Note: the PDK is modified. The flow below ran on ASAP7 with modified .lib files, in which the cells' delays, pin capacitances and power were randomly rescaled. The results are therefore not those of the original ASAP7. The other PDK files (.lef, .gds, wire RC) are unchanged.

File: config.mk
export PLATFORM = asap7
export DESIGN_NAME = sync_stable_capture
export DESIGN_NICKNAME = d
export VERILOG_FILES = /design/src/rtl/sync_stable_capture.sv
export SDC_FILE = /design/constraint.sdc
export NUM_CORES = 1
export LEC_CHECK = 0
export BC_NLDM_LIB_FILES = /design/modified/asap7sc7p5t_AO_RVT_FF_nldm_211120.lib /design/modified/asap7sc7p5t_INVBUF_RVT_FF_nldm_220122.lib /design/modified/asap7sc7p5t_OA_RVT_FF_nldm_211120.lib /design/modified/asap7sc7p5t_SIMPLE_RVT_FF_nldm_211120.lib /design/modified/asap7sc7p5t_SEQ_RVT_FF_nldm_220123.lib
export BUFFER_PORTS_ARGS = -buffer_cell BUFx2_ASAP7_75t_R
export CAP_MARGIN = 30
export CORE_MARGIN = 1
export CORE_UTILIZATION = 50
export CORNER = BC
export CTS_CLUSTER_SIZE = 25
export DETAILED_ROUTE_END_ITERATION = 6
export PLACE_DENSITY = 0.72
export SLEW_MARGIN = 20
export SYNTH_ARGS = -nofsm -noshare
export SYNTH_HDL_FRONTEND = slang
export SYNTH_SLANG_ARGS = --single-unit
export TNS_END_PERCENT = 50
File: constraint.sdc
# times in ps, capacitances in fF
create_clock -name clk -period 310 [get_ports clk]
set_input_delay 46.5 -clock clk [delete_from_list [all_inputs] [get_ports clk]]
set_output_delay 46.5 -clock clk [all_outputs]
set_load 5 [all_outputs]
File: src/rtl/sync_stable_capture.sv
// Purpose: qualifies a synchronized bus value once it has held unchanged for STABLE_CYCLES samples, then presents it once.
// Latency: out_valid asserts after the edge STABLE_CYCLES+1 edges past the first sample of a new value.
// Backpressure: out_valid/out_data hold until out_ready; a blocked stable value is superseded by a newer one.
// Optional: define SYNC_STABLE_CAPTURE_DROP_CNT_EN to add the drop_cnt output (superseded qualified values).
module sync_stable_capture #(
  parameter int DATA_WIDTH    = 32,
  parameter int STABLE_CYCLES = 4
) (
  input  logic                  clk,
  input  logic                  rst,
  input  logic [DATA_WIDTH-1:0] d_in,
  output logic [DATA_WIDTH-1:0] out_data,
  output logic                  out_valid,
  input  logic                  out_ready
`ifdef SYNC_STABLE_CAPTURE_DROP_CNT_EN
  ,
  output logic [7:0]            drop_cnt
`endif
);

  localparam int            CW      = $clog2(STABLE_CYCLES + 1);
  localparam logic [CW-1:0] CNT_MAX = CW'(STABLE_CYCLES);

  logic [DATA_WIDTH-1:0] d_q;
  logic [CW-1:0]         cnt;
  logic [DATA_WIDTH-1:0] last_cap;
  logic                  first;

  logic changed;
  logic stable;
  logic fresh;
  logic can_take;
  logic capture;

  // Qualification and capture decisions, all from registered state except the change detect.
  always_comb begin
    changed  = 1'b0;
    stable   = 1'b0;
    fresh    = 1'b0;
    can_take = 1'b0;
    capture  = 1'b0;
    changed  = (d_in != d_q);
    stable   = (cnt == CNT_MAX);
    // The very first value after reset is always new, even when it equals the reset value of last_cap.
    fresh    = first || (d_q != last_cap);
    // Zero-bubble: a value may be loaded in the same edge the consumer takes the current one.
    can_take = !out_valid || out_ready;
    capture  = stable && fresh && can_take;
  end

  // Sample register: one-cycle-old copy of the input for change detection.
  always_ff @(posedge clk) begin
    if (rst) begin
      d_q <= '0;
    end else begin
      d_q <= d_in;
    end
  end

  // Run-length counter of consecutive matching samples, saturating at STABLE_CYCLES.
  always_ff @(posedge clk) begin
    if (rst) begin
      cnt <= '0;
    end else if (changed) begin
      cnt <= '0;
    end else if (cnt != CNT_MAX) begin
      cnt <= cnt + 1'b1;
    end
  end

  // Output register and duplicate-suppression state; a capture wins over the valid drop.
  always_ff @(posedge clk) begin
    if (rst) begin
      out_data  <= '0;
      out_valid <= 1'b0;
      last_cap  <= '0;
      first     <= 1'b1;
    end else if (capture) begin
      out_data  <= d_q;
      out_valid <= 1'b1;
      last_cap  <= d_q;
      first     <= 1'b0;
    end else if (out_valid && out_ready) begin
      out_valid <= 1'b0;
    end
  end

`ifdef SYNC_STABLE_CAPTURE_DROP_CNT_EN
  logic dropped;

  // A qualified new value is lost when it is blocked by the consumer and the input moves on.
  always_comb begin
    dropped = 1'b0;
    dropped = stable && fresh && out_valid && !out_ready && changed;
  end

  // Saturating count of superseded qualified values.
  always_ff @(posedge clk) begin
    if (rst) begin
      drop_cnt <= '0;
    end else if (dropped && (drop_cnt != 8'hFF)) begin
      drop_cnt <= drop_cnt + 8'd1;
    end
  end
`endif

endmodule

File: asap7_excerpts/config.mk
# From asap7/config.mk (excerpt)
# A value set with ?= is a default, which the design's own settings replace.
export DONT_USE_CELLS          = *x1p*_ASAP7* *xp*_ASAP7*
export DONT_USE_CELLS          += SDF* ICG*
export PLACE_DENSITY ?= 0.60
export MIN_ROUTING_LAYER       ?= M2
export MIN_CLK_ROUTING_LAYER   ?= M4
export MAX_ROUTING_LAYER       ?= M7
File: asap7_excerpts/tech.lef
# From asap7/lef/asap7_tech_1x_201209.lef (excerpt)
LAYER M1
  TYPE ROUTING ;
  DIRECTION VERTICAL ;
  PITCH 0.036 ;
  WIDTH 0.018 ;
END M1
LAYER M2
  TYPE ROUTING ;
  DIRECTION HORIZONTAL ;
  WIDTH 0.018 ;
  PITCH 0.045 0.036 ;
END M2
LAYER M3
  TYPE ROUTING ;
  DIRECTION VERTICAL ;
  PITCH 0.036 ;
  WIDTH 0.018 ;
END M3
LAYER M4
  TYPE ROUTING ;
  DIRECTION HORIZONTAL ;
  PITCH 0.048 ;
  WIDTH 0.024 ;
END M4
LAYER M5
  TYPE ROUTING ;
  DIRECTION VERTICAL ;
  PITCH 0.048 ;
  WIDTH 0.024 ;
END M5
LAYER M6
  TYPE ROUTING ;
  DIRECTION HORIZONTAL ;
  PITCH 0.064 ;
  WIDTH 0.032 ;
END M6
LAYER M7
  TYPE ROUTING ;
  DIRECTION VERTICAL ;
  PITCH 0.064 ;
  WIDTH 0.032 ;
  TYPE ROUTING ;
  DIRECTION VERTICAL ;
END M7
# From asap7/lef/asap7sc7p5t_28_R_1x_220121a.lef (excerpt)
SITE asap7sc7p5t
  CLASS CORE ;
  SIZE 0.054 BY 0.270 ;
END asap7sc7p5t
File: asap7_excerpts/setRC.tcl
# From asap7/setRC.tcl (excerpt)
# Resistance in kohm and capacitance in fF, per um of wire. Final timing uses extracted values instead.
set_layer_rc -layer M2 -resistance 4.62311E-02 -capacitance 1.84542E-01
set_layer_rc -layer M3 -resistance 3.63251E-02 -capacitance 1.53955E-01
set_layer_rc -layer M4 -resistance 2.03083E-02 -capacitance 1.89434E-01
set_layer_rc -layer M5 -resistance 1.93005E-02 -capacitance 1.71593E-01
set_layer_rc -layer M6 -resistance 1.18619E-02 -capacitance 1.76146E-01
set_layer_rc -layer M7 -resistance 1.25311E-02 -capacitance 1.47030E-01
set_wire_rc -signal -resistance 3.23151E-02 -capacitance 1.73323E-01
set_wire_rc -clock -resistance 5.13971E-02 -capacitance 1.44549E-01
File: asap7_excerpts/modified/cells.lib
/* Modified .lib (not the original ASAP7 values) */
/* Excerpt of the modified library that the flow read. It holds, for a selection of cell families,
   the type with the most total area after synthesis of the first run. Some cells of the worst setup
   path after layout of the first run are included. Delay tables are given for some arcs of that
   path, cut to the rows and columns near its slews and loads. Further tables are examples, with
   their first few index points only. Units and nominal conditions, the same in each file, are given
   once. Everything else is left out. */
/* /design/modified/asap7sc7p5t_AO_RVT_FF_nldm_211120.lib (modified) */
library (asap7sc7p5t_AO_RVT_FF_nldm_211120) {
  delay_model : table_lookup;
  capacitive_load_unit (1,ff);
  leakage_power_unit : "1pW";
  time_unit : "1ps";
  voltage_unit : "1V";
  input_threshold_pct_fall : 50;
  input_threshold_pct_rise : 50;
  nom_voltage : 0.77;
  output_threshold_pct_fall : 50;
  output_threshold_pct_rise : 50;
  slew_lower_threshold_pct_fall : 10;
  slew_lower_threshold_pct_rise : 10;
  slew_upper_threshold_pct_fall : 90;
  slew_upper_threshold_pct_rise : 90;
  lu_table_template (delay_template_7x7_x1) {
    variable_1 : input_net_transition;
    variable_2 : total_output_net_capacitance;
  }
  cell (AOI211x1_ASAP7_75t_R) {
    area : 0.17496;
    leakage_power () {
      value : 64.2296;
    }
    pin (Y) {
      direction : output;
      function : "(!A1 * !B * !C) + (!A2 * !B * !C)";
      max_capacitance : 46.08;
      timing () {
        related_pin : "A1";
        timing_sense : negative_unate;
        timing_type : combinational;
        cell_rise (delay_template_7x7_x1) {
          index_1 ("5, 10");
          index_2 ("0.72, 1.44");
          values ( \
            "14.0549, 18.0779", \
            "15.589, 19.6304" \
          );
        }
      }
    }
    pin (A1) {
      direction : input;
      capacitance : 0.888297;
    }
    pin (A2) {
      direction : input;
      capacitance : 0.96709;
    }
    pin (B) {
      direction : input;
      capacitance : 0.945821;
    }
    pin (C) {
      direction : input;
      capacitance : 1.02789;
    }
  }
}
/* /design/modified/asap7sc7p5t_INVBUF_RVT_FF_nldm_220122.lib (modified) */
library (asap7sc7p5t_INVBUF_RVT_FF_nldm_211120) {
  lu_table_template (delay_template_7x7_x1) {
    variable_1 : input_net_transition;
    variable_2 : total_output_net_capacitance;
  }
  cell (BUFx2_ASAP7_75t_R) {
    area : 0.0729;
    leakage_power () {
      value : 140.905;
    }
    pin (Y) {
      direction : output;
      function : "A";
      max_capacitance : 92.16;
    }
    pin (A) {
      direction : input;
      capacitance : 0.744384;
    }
  }
  cell (BUFx3_ASAP7_75t_R) {
    area : 0.08748;
    pin (Y) {
      direction : output;
      function : "A";
      max_capacitance : 92.16;
      timing () {
        related_pin : "A";
        timing_sense : positive_unate;
        timing_type : combinational;
        cell_rise (delay_template_7x7_x1) {
          index_1 ("20, 40");
          index_2 ("11.52, 23.04");
          values ( \
            "27.198, 38.1027", \
            "31.1819, 42.0382" \
          );
        }
      }
    }
    pin (A) {
      direction : input;
      capacitance : 0.894632;
    }
  }
  cell (INVx1_ASAP7_75t_R) {
    area : 0.04374;
    leakage_power () {
      value : 68.494;
    }
    pin (Y) {
      direction : output;
      function : "!A";
      max_capacitance : 46.08;
      timing () {
        related_pin : "A";
        timing_sense : negative_unate;
        timing_type : combinational;
        cell_rise (delay_template_7x7_x1) {
          index_1 ("5, 10");
          index_2 ("0.72, 1.44, 2.88");
          values ( \
            "4.63325, 6.39499, 9.84474", \
            "5.95176, 7.89517, 11.3294" \
          );
        }
      }
    }
    pin (A) {
      direction : input;
      capacitance : 0.656367;
    }
  }
}
/* /design/modified/asap7sc7p5t_OA_RVT_FF_nldm_211120.lib (modified) */
library (asap7sc7p5t_OA_RVT_FF_nldm_211120) {
  lu_table_template (delay_template_7x7_x1) {
    variable_1 : input_net_transition;
    variable_2 : total_output_net_capacitance;
  }
  cell (OA211x2_ASAP7_75t_R) {
    area : 0.11664;
    leakage_power () {
      value : 201.062;
    }
    pin (Y) {
      direction : output;
      function : "(A1 * B * C) + (A2 * B * C)";
      max_capacitance : 92.16;
      timing () {
        related_pin : "A2";
        timing_sense : positive_unate;
        timing_type : combinational;
        cell_rise (delay_template_7x7_x1) {
          index_1 ("40, 80");
          index_2 ("1.44, 2.88");
          values ( \
            "31.4498, 34.829", \
            "37.8414, 41.2626" \
          );
        }
      }
    }
    pin (A1) {
      direction : input;
      capacitance : 0.643988;
    }
    pin (A2) {
      direction : input;
      capacitance : 0.678799;
    }
    pin (B) {
      direction : input;
      capacitance : 0.52005;
    }
    pin (C) {
      direction : input;
      capacitance : 0.532241;
    }
  }
}
/* /design/modified/asap7sc7p5t_SIMPLE_RVT_FF_nldm_211120.lib (modified) */
library (asap7sc7p5t_SIMPLE_RVT_FF_nldm_250407) {
  lu_table_template (delay_template_7x7) {
    variable_1 : input_net_transition;
    variable_2 : total_output_net_capacitance;
  }
  power_lut_template (power_template_7x7) {
    variable_1 : input_transition_time;
    variable_2 : total_output_net_capacitance;
  }
  cell (AND2x2_ASAP7_75t_R) {
    area : 0.08748;
    cell_leakage_power : 123.376;
    leakage_power () {
      value : 123.376;
    }
    pin (Y) {
      direction : output;
      function : "(A * B)";
      max_capacitance : 92.16;
      timing () {
        related_pin : "A";
        timing_sense : positive_unate;
        timing_type : combinational;
        cell_rise (delay_template_7x7) {
          index_1 ("5, 10");
          index_2 ("1.44, 2.88, 5.76");
          values ( \
            "12.3142, 14.4228, 18.0601", \
            "13.1362, 15.2427, 18.8752" \
          );
        }
      }
      internal_power () {
        related_pin : "B";
        rise_power (power_template_7x7) {
          index_1 ("5, 10");
          index_2 ("1.44, 2.88, 5.76");
          values ( \
            "0.866211, 0.895137, 0.922978", \
            "0.853113, 0.878397, 0.909056" \
          );
        }
      }
    }
    pin (A) {
      direction : input;
      capacitance : 0.542906;
    }
    pin (B) {
      direction : input;
      capacitance : 0.553931;
    }
  }
  cell (NAND2x1_ASAP7_75t_R) {
    area : 0.08748;
    cell_leakage_power : 121.948;
    leakage_power () {
      value : 121.948;
    }
    pin (Y) {
      direction : output;
      function : "(!A) + (!B)";
      max_capacitance : 46.08;
    }
    pin (A) {
      direction : input;
      capacitance : 1.30557;
    }
    pin (B) {
      direction : input;
      capacitance : 1.30747;
    }
  }
  cell (NAND2x2_ASAP7_75t_R) {
    area : 0.1458;
    pin (Y) {
      direction : output;
      function : "(!A) + (!B)";
      max_capacitance : 92.16;
      timing () {
        related_pin : "B";
        timing_sense : negative_unate;
        timing_type : combinational;
        cell_rise (delay_template_7x7) {
          index_1 ("20, 40");
          index_2 ("1.44, 2.88, 5.76");
          values ( \
            "10.7805, 13.7427, 18.4631", \
            "14.2789, 18.1292, 24.3252" \
          );
        }
      }
    }
    pin (A) {
      direction : input;
      capacitance : 2.5399;
    }
    pin (B) {
      direction : input;
      capacitance : 2.68833;
    }
  }
  cell (NOR2x1_ASAP7_75t_R) {
    area : 0.08748;
    cell_leakage_power : 80.2776;
    leakage_power () {
      value : 80.2776;
    }
    pin (Y) {
      direction : output;
      function : "(!A * !B)";
      max_capacitance : 46.08;
      timing () {
        related_pin : "A";
        timing_sense : negative_unate;
        timing_type : combinational;
        cell_rise (delay_template_7x7) {
          index_1 ("5, 10");
          index_2 ("0.72, 1.44, 2.88");
          values ( \
            "10.1594, 12.9879, 18.5201", \
            "11.9842, 14.903, 20.4629" \
          );
        }
      }
    }
    pin (A) {
      direction : input;
      capacitance : 1.1766;
    }
    pin (B) {
      direction : input;
      capacitance : 1.19253;
    }
  }
  cell (OR4x1_ASAP7_75t_R) {
    area : 0.10206;
    cell_leakage_power : 90.1429;
    leakage_power () {
      value : 90.1429;
    }
    pin (Y) {
      direction : output;
      function : "(A) + (B) + (C) + (D)";
      max_capacitance : 46.08;
      timing () {
        related_pin : "D";
        timing_sense : positive_unate;
        timing_type : combinational;
        cell_fall (delay_template_7x7) {
          index_1 ("10, 20");
          index_2 ("0.72, 1.44");
          values ( \
            "21.0179, 23.3184", \
            "22.2229, 24.5297" \
          );
        }
      }
    }
    pin (A) {
      direction : input;
      capacitance : 0.610945;
    }
    pin (B) {
      direction : input;
      capacitance : 0.57069;
    }
    pin (C) {
      direction : input;
      capacitance : 0.569471;
    }
    pin (D) {
      direction : input;
      capacitance : 0.586312;
    }
  }
  cell (XNOR2x2_ASAP7_75t_R) {
    area : 0.16038;
    cell_leakage_power : 182.151;
    leakage_power () {
      value : 182.151;
    }
    pin (Y) {
      direction : output;
      function : "(A * B) + (!A * !B)";
      max_capacitance : 92.16;
      internal_power () {
        related_pin : "B";
        rise_power (power_template_7x7) {
          index_1 ("5, 10");
          index_2 ("1.44, 2.88, 5.76");
          values ( \
            "2.42158, 2.4598, 2.49223", \
            "2.39845, 2.43438, 2.46879" \
          );
        }
      }
    }
    pin (A) {
      direction : input;
      capacitance : 1.29869;
    }
    pin (B) {
      direction : input;
      capacitance : 1.21721;
    }
  }
  cell (XOR2x2_ASAP7_75t_R) {
    area : 0.16038;
    pin (Y) {
      direction : output;
      function : "(A * !B) + (!A * B)";
      max_capacitance : 92.16;
      timing () {
        related_pin : "A";
        timing_sense : non_unate;
        timing_type : combinational;
        cell_fall (delay_template_7x7) {
          index_1 ("20, 40");
          index_2 ("1.44, 2.88");
          values ( \
            "26.2872, 29.1564", \
            "32.3242, 35.2819" \
          );
        }
      }
    }
    pin (A) {
      direction : input;
      capacitance : 1.19499;
    }
    pin (B) {
      direction : input;
      capacitance : 1.29809;
    }
  }
}
/* /design/modified/asap7sc7p5t_SEQ_RVT_FF_nldm_220123.lib (modified) */
library (asap7sc7p5t_SEQ_RVT_FF_nldm_220123) {
  lu_table_template (delay_template_7x7) {
    variable_1 : input_net_transition;
    variable_2 : total_output_net_capacitance;
  }
  power_lut_template (passive_power_template_7x1) {
    variable_1 : input_transition_time;
  }
  cell (DFFHQNx1_ASAP7_75t_R) {
    area : 0.2916;
    leakage_power () {
      value : 155.219;
    }
    pin (QN) {
      direction : output;
      function : "IQN";
      max_capacitance : 46.08;
      timing () {
        related_pin : "CLK";
        timing_sense : non_unate;
        timing_type : rising_edge;
        cell_rise (delay_template_7x7) {
          index_1 ("10, 20, 40, 80");
          index_2 ("1.44, 2.88, 5.76");
          values ( \
            "38.2331, 43.6315, 52.6772", \
            "40.8128, 46.204, 55.2309", \
            "44.4875, 49.8769, 58.9027", \
            "49.263, 54.6534, 63.6807" \
          );
        }
      }
    }
    pin (CLK) {
      direction : input;
      capacitance : 0.589871;
      internal_power () {
        when : "(!D * !QN)";
        fall_power (passive_power_template_7x1) {
          index_1 ("5, 10, 20");
          values ( \
            "0.897824, 0.890577, 0.884126" \
          );
        }
      }
    }
    pin (D) {
      direction : input;
      capacitance : 0.702125;
    }
    ff (IQN,IQNN) {
      clocked_on : "CLK";
      next_state : "!D";
    }
  }
}
# results with the modified .lib
**Word level (Yosys, flattened, before mapping)**

Index checks and enable logic that the tools add are counted.

- Register bits: 69
- Bits of input ports: 35
- Output and inout port bits: 33
- Logic and storage cells: 20

- $add $sub $neg: 1
- Mux-type cells: 2
- Reductions and logical operators: 8
- Equal/unequal tests: 4

Operator list:

| kind | number |
|---|---|
| 32-bit inequality test | 2 |
| 3-bit by 1-bit adder with 3-bit output, second input constant | 1 |
| 3-bit equality test, second input constant | 1 |
| 1-bit logical AND | 3 |
| 3-bit inequality test, second input constant | 1 |
| 1-bit logical OR | 2 |
| 1-bit 2-to-1 mux | 2 |
| 2-bit nonzero test | 1 |
| 2-bit OR reduction | 1 |
| 1-bit logical NOT | 1 |

**Logic depth before layout (Yosys ltp)**

Gate-level depths: netlist of the first run.

- Depth in word-level cells: 5
- Depth in mapped cells: 9

**Worst setup path before layout of the first run**

No wires, ideal clock.

- Kind: register to register
- Start point: register last_cap[25]
- End point: register last_cap[22]
- Arrival: 241.1 ps
- Slack: 57.9 ps
- Buffers on the path: 2
- Cell stages (with the launch flop): 10
- Library setup time: 11.0 ps
- Clock period less this slack: 252.1 ps
- Cell sequence: DFFHQNx1 -> INVx2 -> AO22x1 -> AO221x1 -> OR4x1 -> OR4x1 -> BUFx6f -> BUFx3 -> AO21x1 -> OA211x2

- Cells in the longest elaborated chain, start to end: 4

Ends and longest elaborated chain:

| what | RTL line | source |
|---|---|---|
| start: declaration | 26 | `logic [DATA_WIDTH-1:0] last_cap;` |
| start signal: assignment | 81 | `last_cap <= d_q;` |
| 32-bit inequality test | 45 | `fresh = first \|\| (d_q != last_cap);` |
| 1-bit logical OR | 45 |  |
| 1-bit logical AND (2 in series) | 48 | `capture = stable && fresh && can_take;` |

No other way between the ends.
A chain may end at the register's enable or synchronous reset.

**Worst setup path in the final report of the first run**

- Start point: register d_q[13]
- End point: register last_cap[25]

- Cells in the longest elaborated chain, start to end: 4

Ends and longest elaborated chain:

| what | RTL line | source |
|---|---|---|
| start: declaration | 24 | `logic [DATA_WIDTH-1:0] d_q;` |
| start signal: assignment | 56 | `d_q <= d_in;` |
| 32-bit inequality test | 45 |  |
| 1-bit logical OR | 45 |  |
| 1-bit logical AND (2 in series) | 48 |  |

No other way between the ends.

**The excerpt's cells in the synthesized netlist of the first run**

Instances and area:

| cell type | number | area (um^2) |
|---|---|---|
| DFFHQNx1 | 69 | 20.120 |
| XNOR2x2 | 26 | 4.170 |
| AND2x2 | 34 | 2.974 |
| AOI211x1 | 17 | 2.974 |
| XOR2x2 | 16 | 2.566 |
| INVx1 | 50 | 2.187 |
| OA211x2 | 15 | 1.750 |
| OR4x1 | 12 | 1.225 |
| BUFx2 | 11 | 0.802 |
| BUFx3 | 3 | 0.262 |
| NAND2x1 | 2 | 0.175 |
| NOR2x1 | 2 | 0.175 |
| NAND2x2 | 1 | 0.146 |
| types not in the excerpt (13) | 76 | 7.961 |
| total | 334 | 47.487 |

**Worst setup path after layout of the first run, arc by arc**

With extracted wires. A load is pins plus wire; the timer also models wire resistance, so a delay can differ from the table's value at that load.

- Kind: register to register
- Clock arrival at the launching flip-flop: 51.6 ps

Arc by arc:

| cell type | pins | transitions | input wire delay (ps) | input transition (ps) | fanout | load capacitance (fF) | arc delay (ps) | output arrival (ps) |
|---|---|---|---|---|---|---|---|---|
| DFFHQNx1 | CLK->QN | rise->rise | 0.0 | 26.2 | 4 | 4.36 | 51.7 | 103.3 |
| XOR2x2 | A->Y | rise->fall | 0.8 | 35.2 | 1 | 0.64 | 29.2 | 133.3 |
| OR4x1 | B->Y | fall->fall | 0.0 | 7.9 | 1 | 1.30 | 21.2 | 154.6 |
| OR4x1 | D->Y | fall->fall | 0.2 | 10.5 | 1 | 0.81 | 21.4 | 176.1 |
| OR4x1 | A->Y | fall->fall | 0.1 | 8.2 | 1 | 0.78 | 18.1 | 194.3 |
| OR4x1 | A->Y | fall->fall | 0.1 | 8.1 | 3 | 4.67 | 27.7 | 222.1 |
| NAND2x2 | B->Y | fall->rise | 0.3 | 24.7 | 2 | 2.09 | 13.0 | 235.3 |
| BUFx3 | A->Y | rise->rise | 0.1 | 26.7 | 22 | 20.84 | 36.2 | 271.7 |
| OA211x2 | A2->Y | rise->rise | 2.7 | 50.8 | 1 | 0.93 | 32.0 | 306.3 |

- Arrival: 306.4 ps
- Data required time: 352.2 ps
- Slack: 45.8 ps

# results with the modified .lib
==> results of run 1 <==
[through the flow]
step	worst slack (ps)	std cells	area [um2]	util, %	hold slack (ps)
3_3_place_gp	48.47	460	53.44	58.50	45.87
2_1_floorplan	57.87	334	47.49	-	44.52
3_5_place_dp	46.95	460	53.44	58.50	46.05
4_1_cts	50.21	473	54.76	59.95	3.955
5_1_grt	42.41	473	54.76	59.95	0.4659
6_report	45.75	473	54.76	59.95	4.629
[power by group through the flow]
stage / combinational, uW / sequential (uW) / clock [uW]
global route: 106 / 427 / 311
global placement: 103 / 442 / 0
CTS: 103 / 426 / 301
finish: 103 / 426 / 299
detailed placement: 103 / 442 / 0
floorplan: 78.6 / 441 / 0
[worst paths after layout]
kind | startpoint | to | cells after the start
setup / recovery | d_q[13] | last_cap[25] | 8
hold / removal | d_in[9] | d_q[9] | 2
setup reg to reg | d_q[13] | last_cap[25] | 8
hold reg to reg | cnt[0] | cnt[0] | 1
[kinds of logic (layout without fill, tap and decap cells)]
| group | count (synthesis) | in the layout | synth area share (%) |
|---|---|---|---|
| buffers and inverters | 71 | 140 | 8.259 |
| xor gates and xnor gates | 42 | 42 | 14.18 |
| DFF | 69 | 69 | 42.37 |
| and+or+nand+nor | 79 | 79 | 15.35 |
| AOI/OAI and AO/OA | 73 | 73 | 19.83 |
[worst register-to-register path: cells and delay by family, from the launching register on]
| family | cells | stage delay, ps |
|---|---|---|
| AO/OA/AOI/OAI | 1 | 35 |
| XOR/XNOR | 1 | 30 |
| buffers and inverters | 1 | 36 |
| flip-flops | 1 | 52 |
| AND/OR/NAND/NOR | 5 | 102 |
[layout make-up]
cell class                 instances  area share (%)
clock inverter                     1          0.1597
inverter                          54           4.420
sequential                        69           36.74
clock buffer                      12           2.263
tap                               70           3.727
multi-input combinational        194           42.81
timing repair buffer              73           9.878
[synthesized netlist by cell type]
| library cell | count | area (um2) |
|---|---|---|
| DFFHQNx1 | 69 | 20.12 |
| INVx1 | 50 | 2.187 |
| AND2x2 | 34 | 2.974 |
| XNOR2x2 | 26 | 4.170 |
| AND3x1 | 20 | 1.750 |
| AO21x1 | 18 | 1.575 |
| AOI211x1 | 17 | 2.974 |
| XOR2x2 | 16 | 2.566 |
| OA211x2 | 15 | 1.750 |
| AO22x1 | 14 | 1.837 |
| OR4x1 | 12 | 1.225 |
| BUFx2 | 11 | 0.8019 |
| OR5x1 | 5 | 0.5832 |
| INVx2 | 4 | 0.2333 |
| AO221x1 | 3 | 0.4374 |
| BUFx3 | 3 | 0.2624 |
| BUFx6f | 3 | 0.4374 |
| OAI22x1 | 3 | 0.4374 |
| NAND2x1 | 2 | 0.1750 |
| NOR2x1 | 2 | 0.1750 |
| OR3x1 | 2 | 0.1750 |
| AO222x2 | 1 | 0.1750 |
| AOI21x1 | 1 | 0.1166 |
| NAND2x2 | 1 | 0.1458 |
| OAI21x1 | 1 | 0.1166 |
| OR2x2 | 1 | 0.08748 |
[routing by layer]
layer / part of all wire [%] / wire length, um / GRT usage (%) / vias up
M4: 9.1 / 85 / 3.800 / 44
M5: 4.0 / 37 / 2.421 / 0
M7: 0 / 0 / 0 / -
M2: 41 / 378 / 19.38 / 1697
M1: - / - / - / 1257
M3: 46 / 429 / 16.15 / 188
M6: 0 / 0 / 0 / 0
[state kept, by name, summed over array words and instances, names as in the netlist]
register	flops
cnt	3
first	1
d_q	32
out_valid	1
last_cap	32
==> flow_summary_export.csv, run 1 <==
group,metric,value,unit
run_status,status,"finished clean",
critical_path,r2r_setup_slack,46,ps
cts,cts_tree,"built",
cts,post-cts-setup-buffer-count,0,
critical_path,crit_path_max_fanout,22,
power,vdd_drop_max,4837,uV
place,dp_hpwl,706.5,um
floorplan,core,91.34,um2
global_route,first_global_vias,3080,
yosys,synth-warning-count,1,
power,powerDensity,15130,nW/um2
floorplan,die_x,11.75,um
cts,htree_levels,3,
final_layout,antenna_cells,0,
global_route,grtUsageTotal,8.489,%
yosys,synth-seq-cells,69,
cts,root_buffer,"BUFx2",
final_layout,area.sequential,20.12,um2
timing,slew_viol_final,0,
final_layout,fill_cells,486,
critical_path,slowest_stage,"DFFHQNx1",
power,leakage,0.04633,uW
power,clkPwrFrac,36.1,%
drt,post_drt_via_cell_ratio,6.736,
floorplan,io_pins,68,
power,p_sw_share,19.59,%
timing,rsz0062_at_grt,"no",
global_route,grt_max_degree,34,
final_layout,synthToLayoutAreaGrowth,15.32,%
timing,tightest_slew,144.9,ps
timing,max_freq,3.784,GHz
cts,clock_latency,53,ps
cts,clock_sinks,69,
floorplan,die_y,11.75,um
power,p_comb_share,12.4,%
yosys,netlist_instances,334,
power,internal_power,666.2,uW
yosys,synth_area_per_cell,0.1422,um2
cts,hold_buffers,0,
drt,initialDrtViolationCount,52,
critical_path,critPathTopFamily,"simple AND/OR/NAND/NOR gates",
power,sequentialPowerShare,51.5,%
floorplan,initial_core_util,51.99,%
power,switching_power,162.3,uW
floorplan,die_area,137.9,um2
critical_path,path_buf_inv,1,
timing,fin_crit_sh,85.24,%
cts,clockBufferDepth,2,
floorplan,fp-row-count,35,
global_route,overflow,0,
timing,hold_viol,0,
cts,clk_pin_slew,28,ps
critical_path,end_kind,"flop",
cts,cts_resized,0,
critical_path,path_class,"reg2reg",
drt,drtAntennaViolNets,0,
timing,finalClockSkew,4.789,ps
power,power.total,828.5,uW
final_layout,nNetsFinal,436,
drt,drc_errors,0,
yosys,syn_area,47.49,um2
timing,finalCriticalPeriod,264.2,ps
timing,slew_headroom,54.71,%
global_route,grt_pass1_wl,1483,um
critical_path,critPathRequiredTime,352,ps
final_layout,drive_gt1_share,45.66,%
run,drv_cap,0,
critical_path,start_kind,"flop",
final_layout,layout_commonest_cell,"BUFx2",
yosys,synth_cell_types,26,
critical_path,slowest_delay,52,ps
final_layout,final_cell_mix,"BUFx2, DFFHQNx1, INVx1",
place,gp_congestion,0.5354,
critical_path,cp_cell_sequence,"XOR2x2 -> OR4x1 -> OR4x1 -> OR4x1 -> OR4x1 -> NAND2x2 -> BUFx3 -> OA211x2",
final_layout,multi_input_area,23.44,um2
drt,dr.pass1.iters,4,
yosys,synth_nets,369,
drt,vias,3186,
place,portBuffers,67,
critical_path,crit_arrival,306,ps
cts,numCtsBuffers,9,
critical_path,crit_path_frequent_cell,"OR4x1",
timing,finalSetupViolCount,0,
drt,routed_wl,930,um
timing,fin_tns_setup,0,ps
drt,wl_per_cell,1.966,um
yosys,ys_seq_area_share,42.37,%
worst_hold_path,hold_class,"in2reg",
Power figures use the tool's default switching activity.
==> run 2, diff against run 1 <==
--- a/config.mk
+++ b/config.mk
@@ -5,12 +5,14 @@
 export SDC_FILE = /design/constraint.sdc
 export NUM_CORES = 1
 export LEC_CHECK = 0
+export ABC_CLOCK_PERIOD_IN_PS = 300
 export BC_NLDM_LIB_FILES = /design/modified/asap7sc7p5t_AO_RVT_FF_nldm_211120.lib /design/modified/asap7sc7p5t_INVBUF_RVT_FF_nldm_220122.lib /design/modified/asap7sc7p5t_OA_RVT_FF_nldm_211120.lib /design/modified/asap7sc7p5t_SIMPLE_RVT_FF_nldm_211120.lib /design/modified/asap7sc7p5t_SEQ_RVT_FF_nldm_220123.lib
 export BUFFER_PORTS_ARGS = -buffer_cell BUFx2_ASAP7_75t_R
 export CAP_MARGIN = 30
 export CORE_MARGIN = 1
 export CORE_UTILIZATION = 50
 export CORNER = BC
+export CTS_BUF_LIST = BUFx16f_ASAP7_75t_R
 export CTS_CLUSTER_SIZE = 25
 export DETAILED_ROUTE_END_ITERATION = 6
 export PLACE_DENSITY = 0.72
==> constraint.sdc (replaced) <==
# times in ps, capacitances in fF
create_clock -name clk -period 300 [get_ports clk]
set_input_delay 45 -clock clk [delete_from_list [all_inputs] [get_ports clk]]
set_output_delay 45 -clock clk [all_outputs]
set_load 5 [all_outputs]
# results with the modified .lib
==> run 2 against run 1 <==
Clock skew shrank 1.2 ps. Critical path depth is the same. Setup slack worse by 7.5 ps.
==> flow_summary_export.csv, run 2 (synthesized netlist as in run 1, its figures left out) <==
group,metric,value,unit
timing,fin_crit_sh,87.25,%
drt,wl_per_cell,2.017,um
floorplan,die_x,11.75,um
floorplan,fp-row-count,35,
floorplan,io_pins,68,
cts,cts_tree,"built",
worst_hold_path,hold_class,"in2reg",
cts,hold_buffers,0,
place,gp_congestion,0.5357,
drt,drtAntennaViolNets,0,
critical_path,path_class,"reg2reg",
final_layout,largest_registers,"d_q (32), last_cap (32), cnt (3)",
global_route,grt_pass1_wl,1514,um
critical_path,critPathRequiredTime,336,ps
floorplan,die_area,137.9,um2
cts,clk_pin_slew,10,ps
timing,fin_hold_ws,16.12,ps
drt,post_drt_via_cell_ratio,6.725,
timing,max_freq,3.821,GHz
cts,numCtsBuffers,9,
drt,m4_wirelength,79,um
timing,finalCriticalPeriod,261.7,ps
cts,clock_sinks,69,
final_layout,final_cell_area,56.80,um2
power,leakage,0.05010,uW
drt,m3_length,446,um
floorplan,core,91.34,um2
cts,htree_levels,3,
cts,post-cts-setup-buffer-count,0,
floorplan,die_y,11.75,um
global_route,first_global_vias,3143,
final_layout,synthToLayoutAreaGrowth,19.62,%
final_layout,fill_cells,498,
timing,finalSetupViolCount,0,
floorplan,initial_core_util,51.99,%
final_layout,nNetsFinal,436,
timing,slew_headroom,55.09,%
global_route,grt_max_degree,34,
global_route,grtUsageTotal,8.757,%
power,powerDensity,22270,nW/um2
cts,root_buffer,"BUFx16f",
timing,fin_tns_setup,0,ps
critical_path,start_kind,"flop",
critical_path,reg2reg_from,"d_q[13]",
drt,routed_wl,960,um
drt,vias,3201,
critical_path,crit_arrival,298,ps
place,place_area,53.44,um2
run_status,status,"finished clean",
timing,slew_viol_final,0,
cts,cts_resized,0,
drt,dr.pass1.iters,4,
timing,rsz0062_at_grt,"no",
global_route,overflow,0,
timing,tightest_slew,143.7,ps
drt,drc_errors,0,
place,dp_hpwl,716.2,um
cts,clockBufferDepth,2,
final_layout,final_cell_mix,"DFFHQNx1, BUFx2, INVx1",
critical_path,end_kind,"flop",
drt,m2Wirelength,391,um
worst_hold_path,min-delay-start,"d_in[3]",
place,dp_cells,460,
worst_hold_path,hold_path_depth,2,
critical_path,crit_path_max_fanout,17,
drt,initialDrtViolationCount,56,
final_layout,antenna_cells,0,
timing,finalClockSkew,3.567,ps
critical_path,reg2regPathDepth,8,
final_layout,layout_commonest_cell,"DFFHQNx1",
timing,hold_viol,0,
power,vdd_drop_max,9491,uV
place,portBuffers,67,
run,drv_cap,0,
cts,clock_latency,43,ps
final_layout,drive_gt1_share,45.57,%
final_layout,final_cells,476,
critical_path,worstSetupStartpoint,"d_q[13]",
run 2: final cells by class:
cell class / instances / area (um2) / area share (%)
multi-input cells: 194 / 23.44 / 41.27
clock inverters: 7 / 0.4811 / 0.8470
repair buffers: 73 / 5.409 / 9.523
clock buffers: 9 / 2.887 / 5.082
inverters: 54 / 2.420 / 4.261
flip-flops and latches: 69 / 20.12 / 35.42
well taps: 70 / 2.041 / 3.593
run 2: final timing paths:
kind	end	slack, ps
worst min-delay path	d_q[3]	16
worst max-delay path	last_cap[5]	38
worst max register to register	last_cap[5]	38
worst min register to register	cnt[0]	47
run 2: worst max-delay path: stages (launching register included):
cell      delay (ps)
DFFHQNx1          48
XOR2x2            29
OR4x1             21
OR4x1             22
OR4x1             18
OR4x1             28
BUFx3             30
AO21x1            28
OA211x2           31
run 2: routing by layer:
layer	global-route usage, %	share of wire (%)	vias to the layer above
M1	-	-	1260
M2	20.24	41	1708
M3	16.67	46	185
M4	2.660	8.2	48
M5	3.510	4.4	0
M6	0	0	0
M7	0	0	-
run 2: where the power goes:
group          switching, uW  internal, uW  leakage, uW  total, uW
clock                    182           530      0.00541        712
sequential              10.7           436       0.0115        446
combinational           27.2          79.3       0.0332        106
total                    220          1050       0.0501       1260
run 2: per-stage QoR:
stage	util [%]	total power (uW)	worst slack [ps]
finish	62.19	1265	38.26
global route	62.19	1281	32.69
CTS	62.19	1267	40.83
detailed placement	58.50	563.2	37.18
global placement	58.50	563.0	38.47
floorplan	-	536.5	47.87
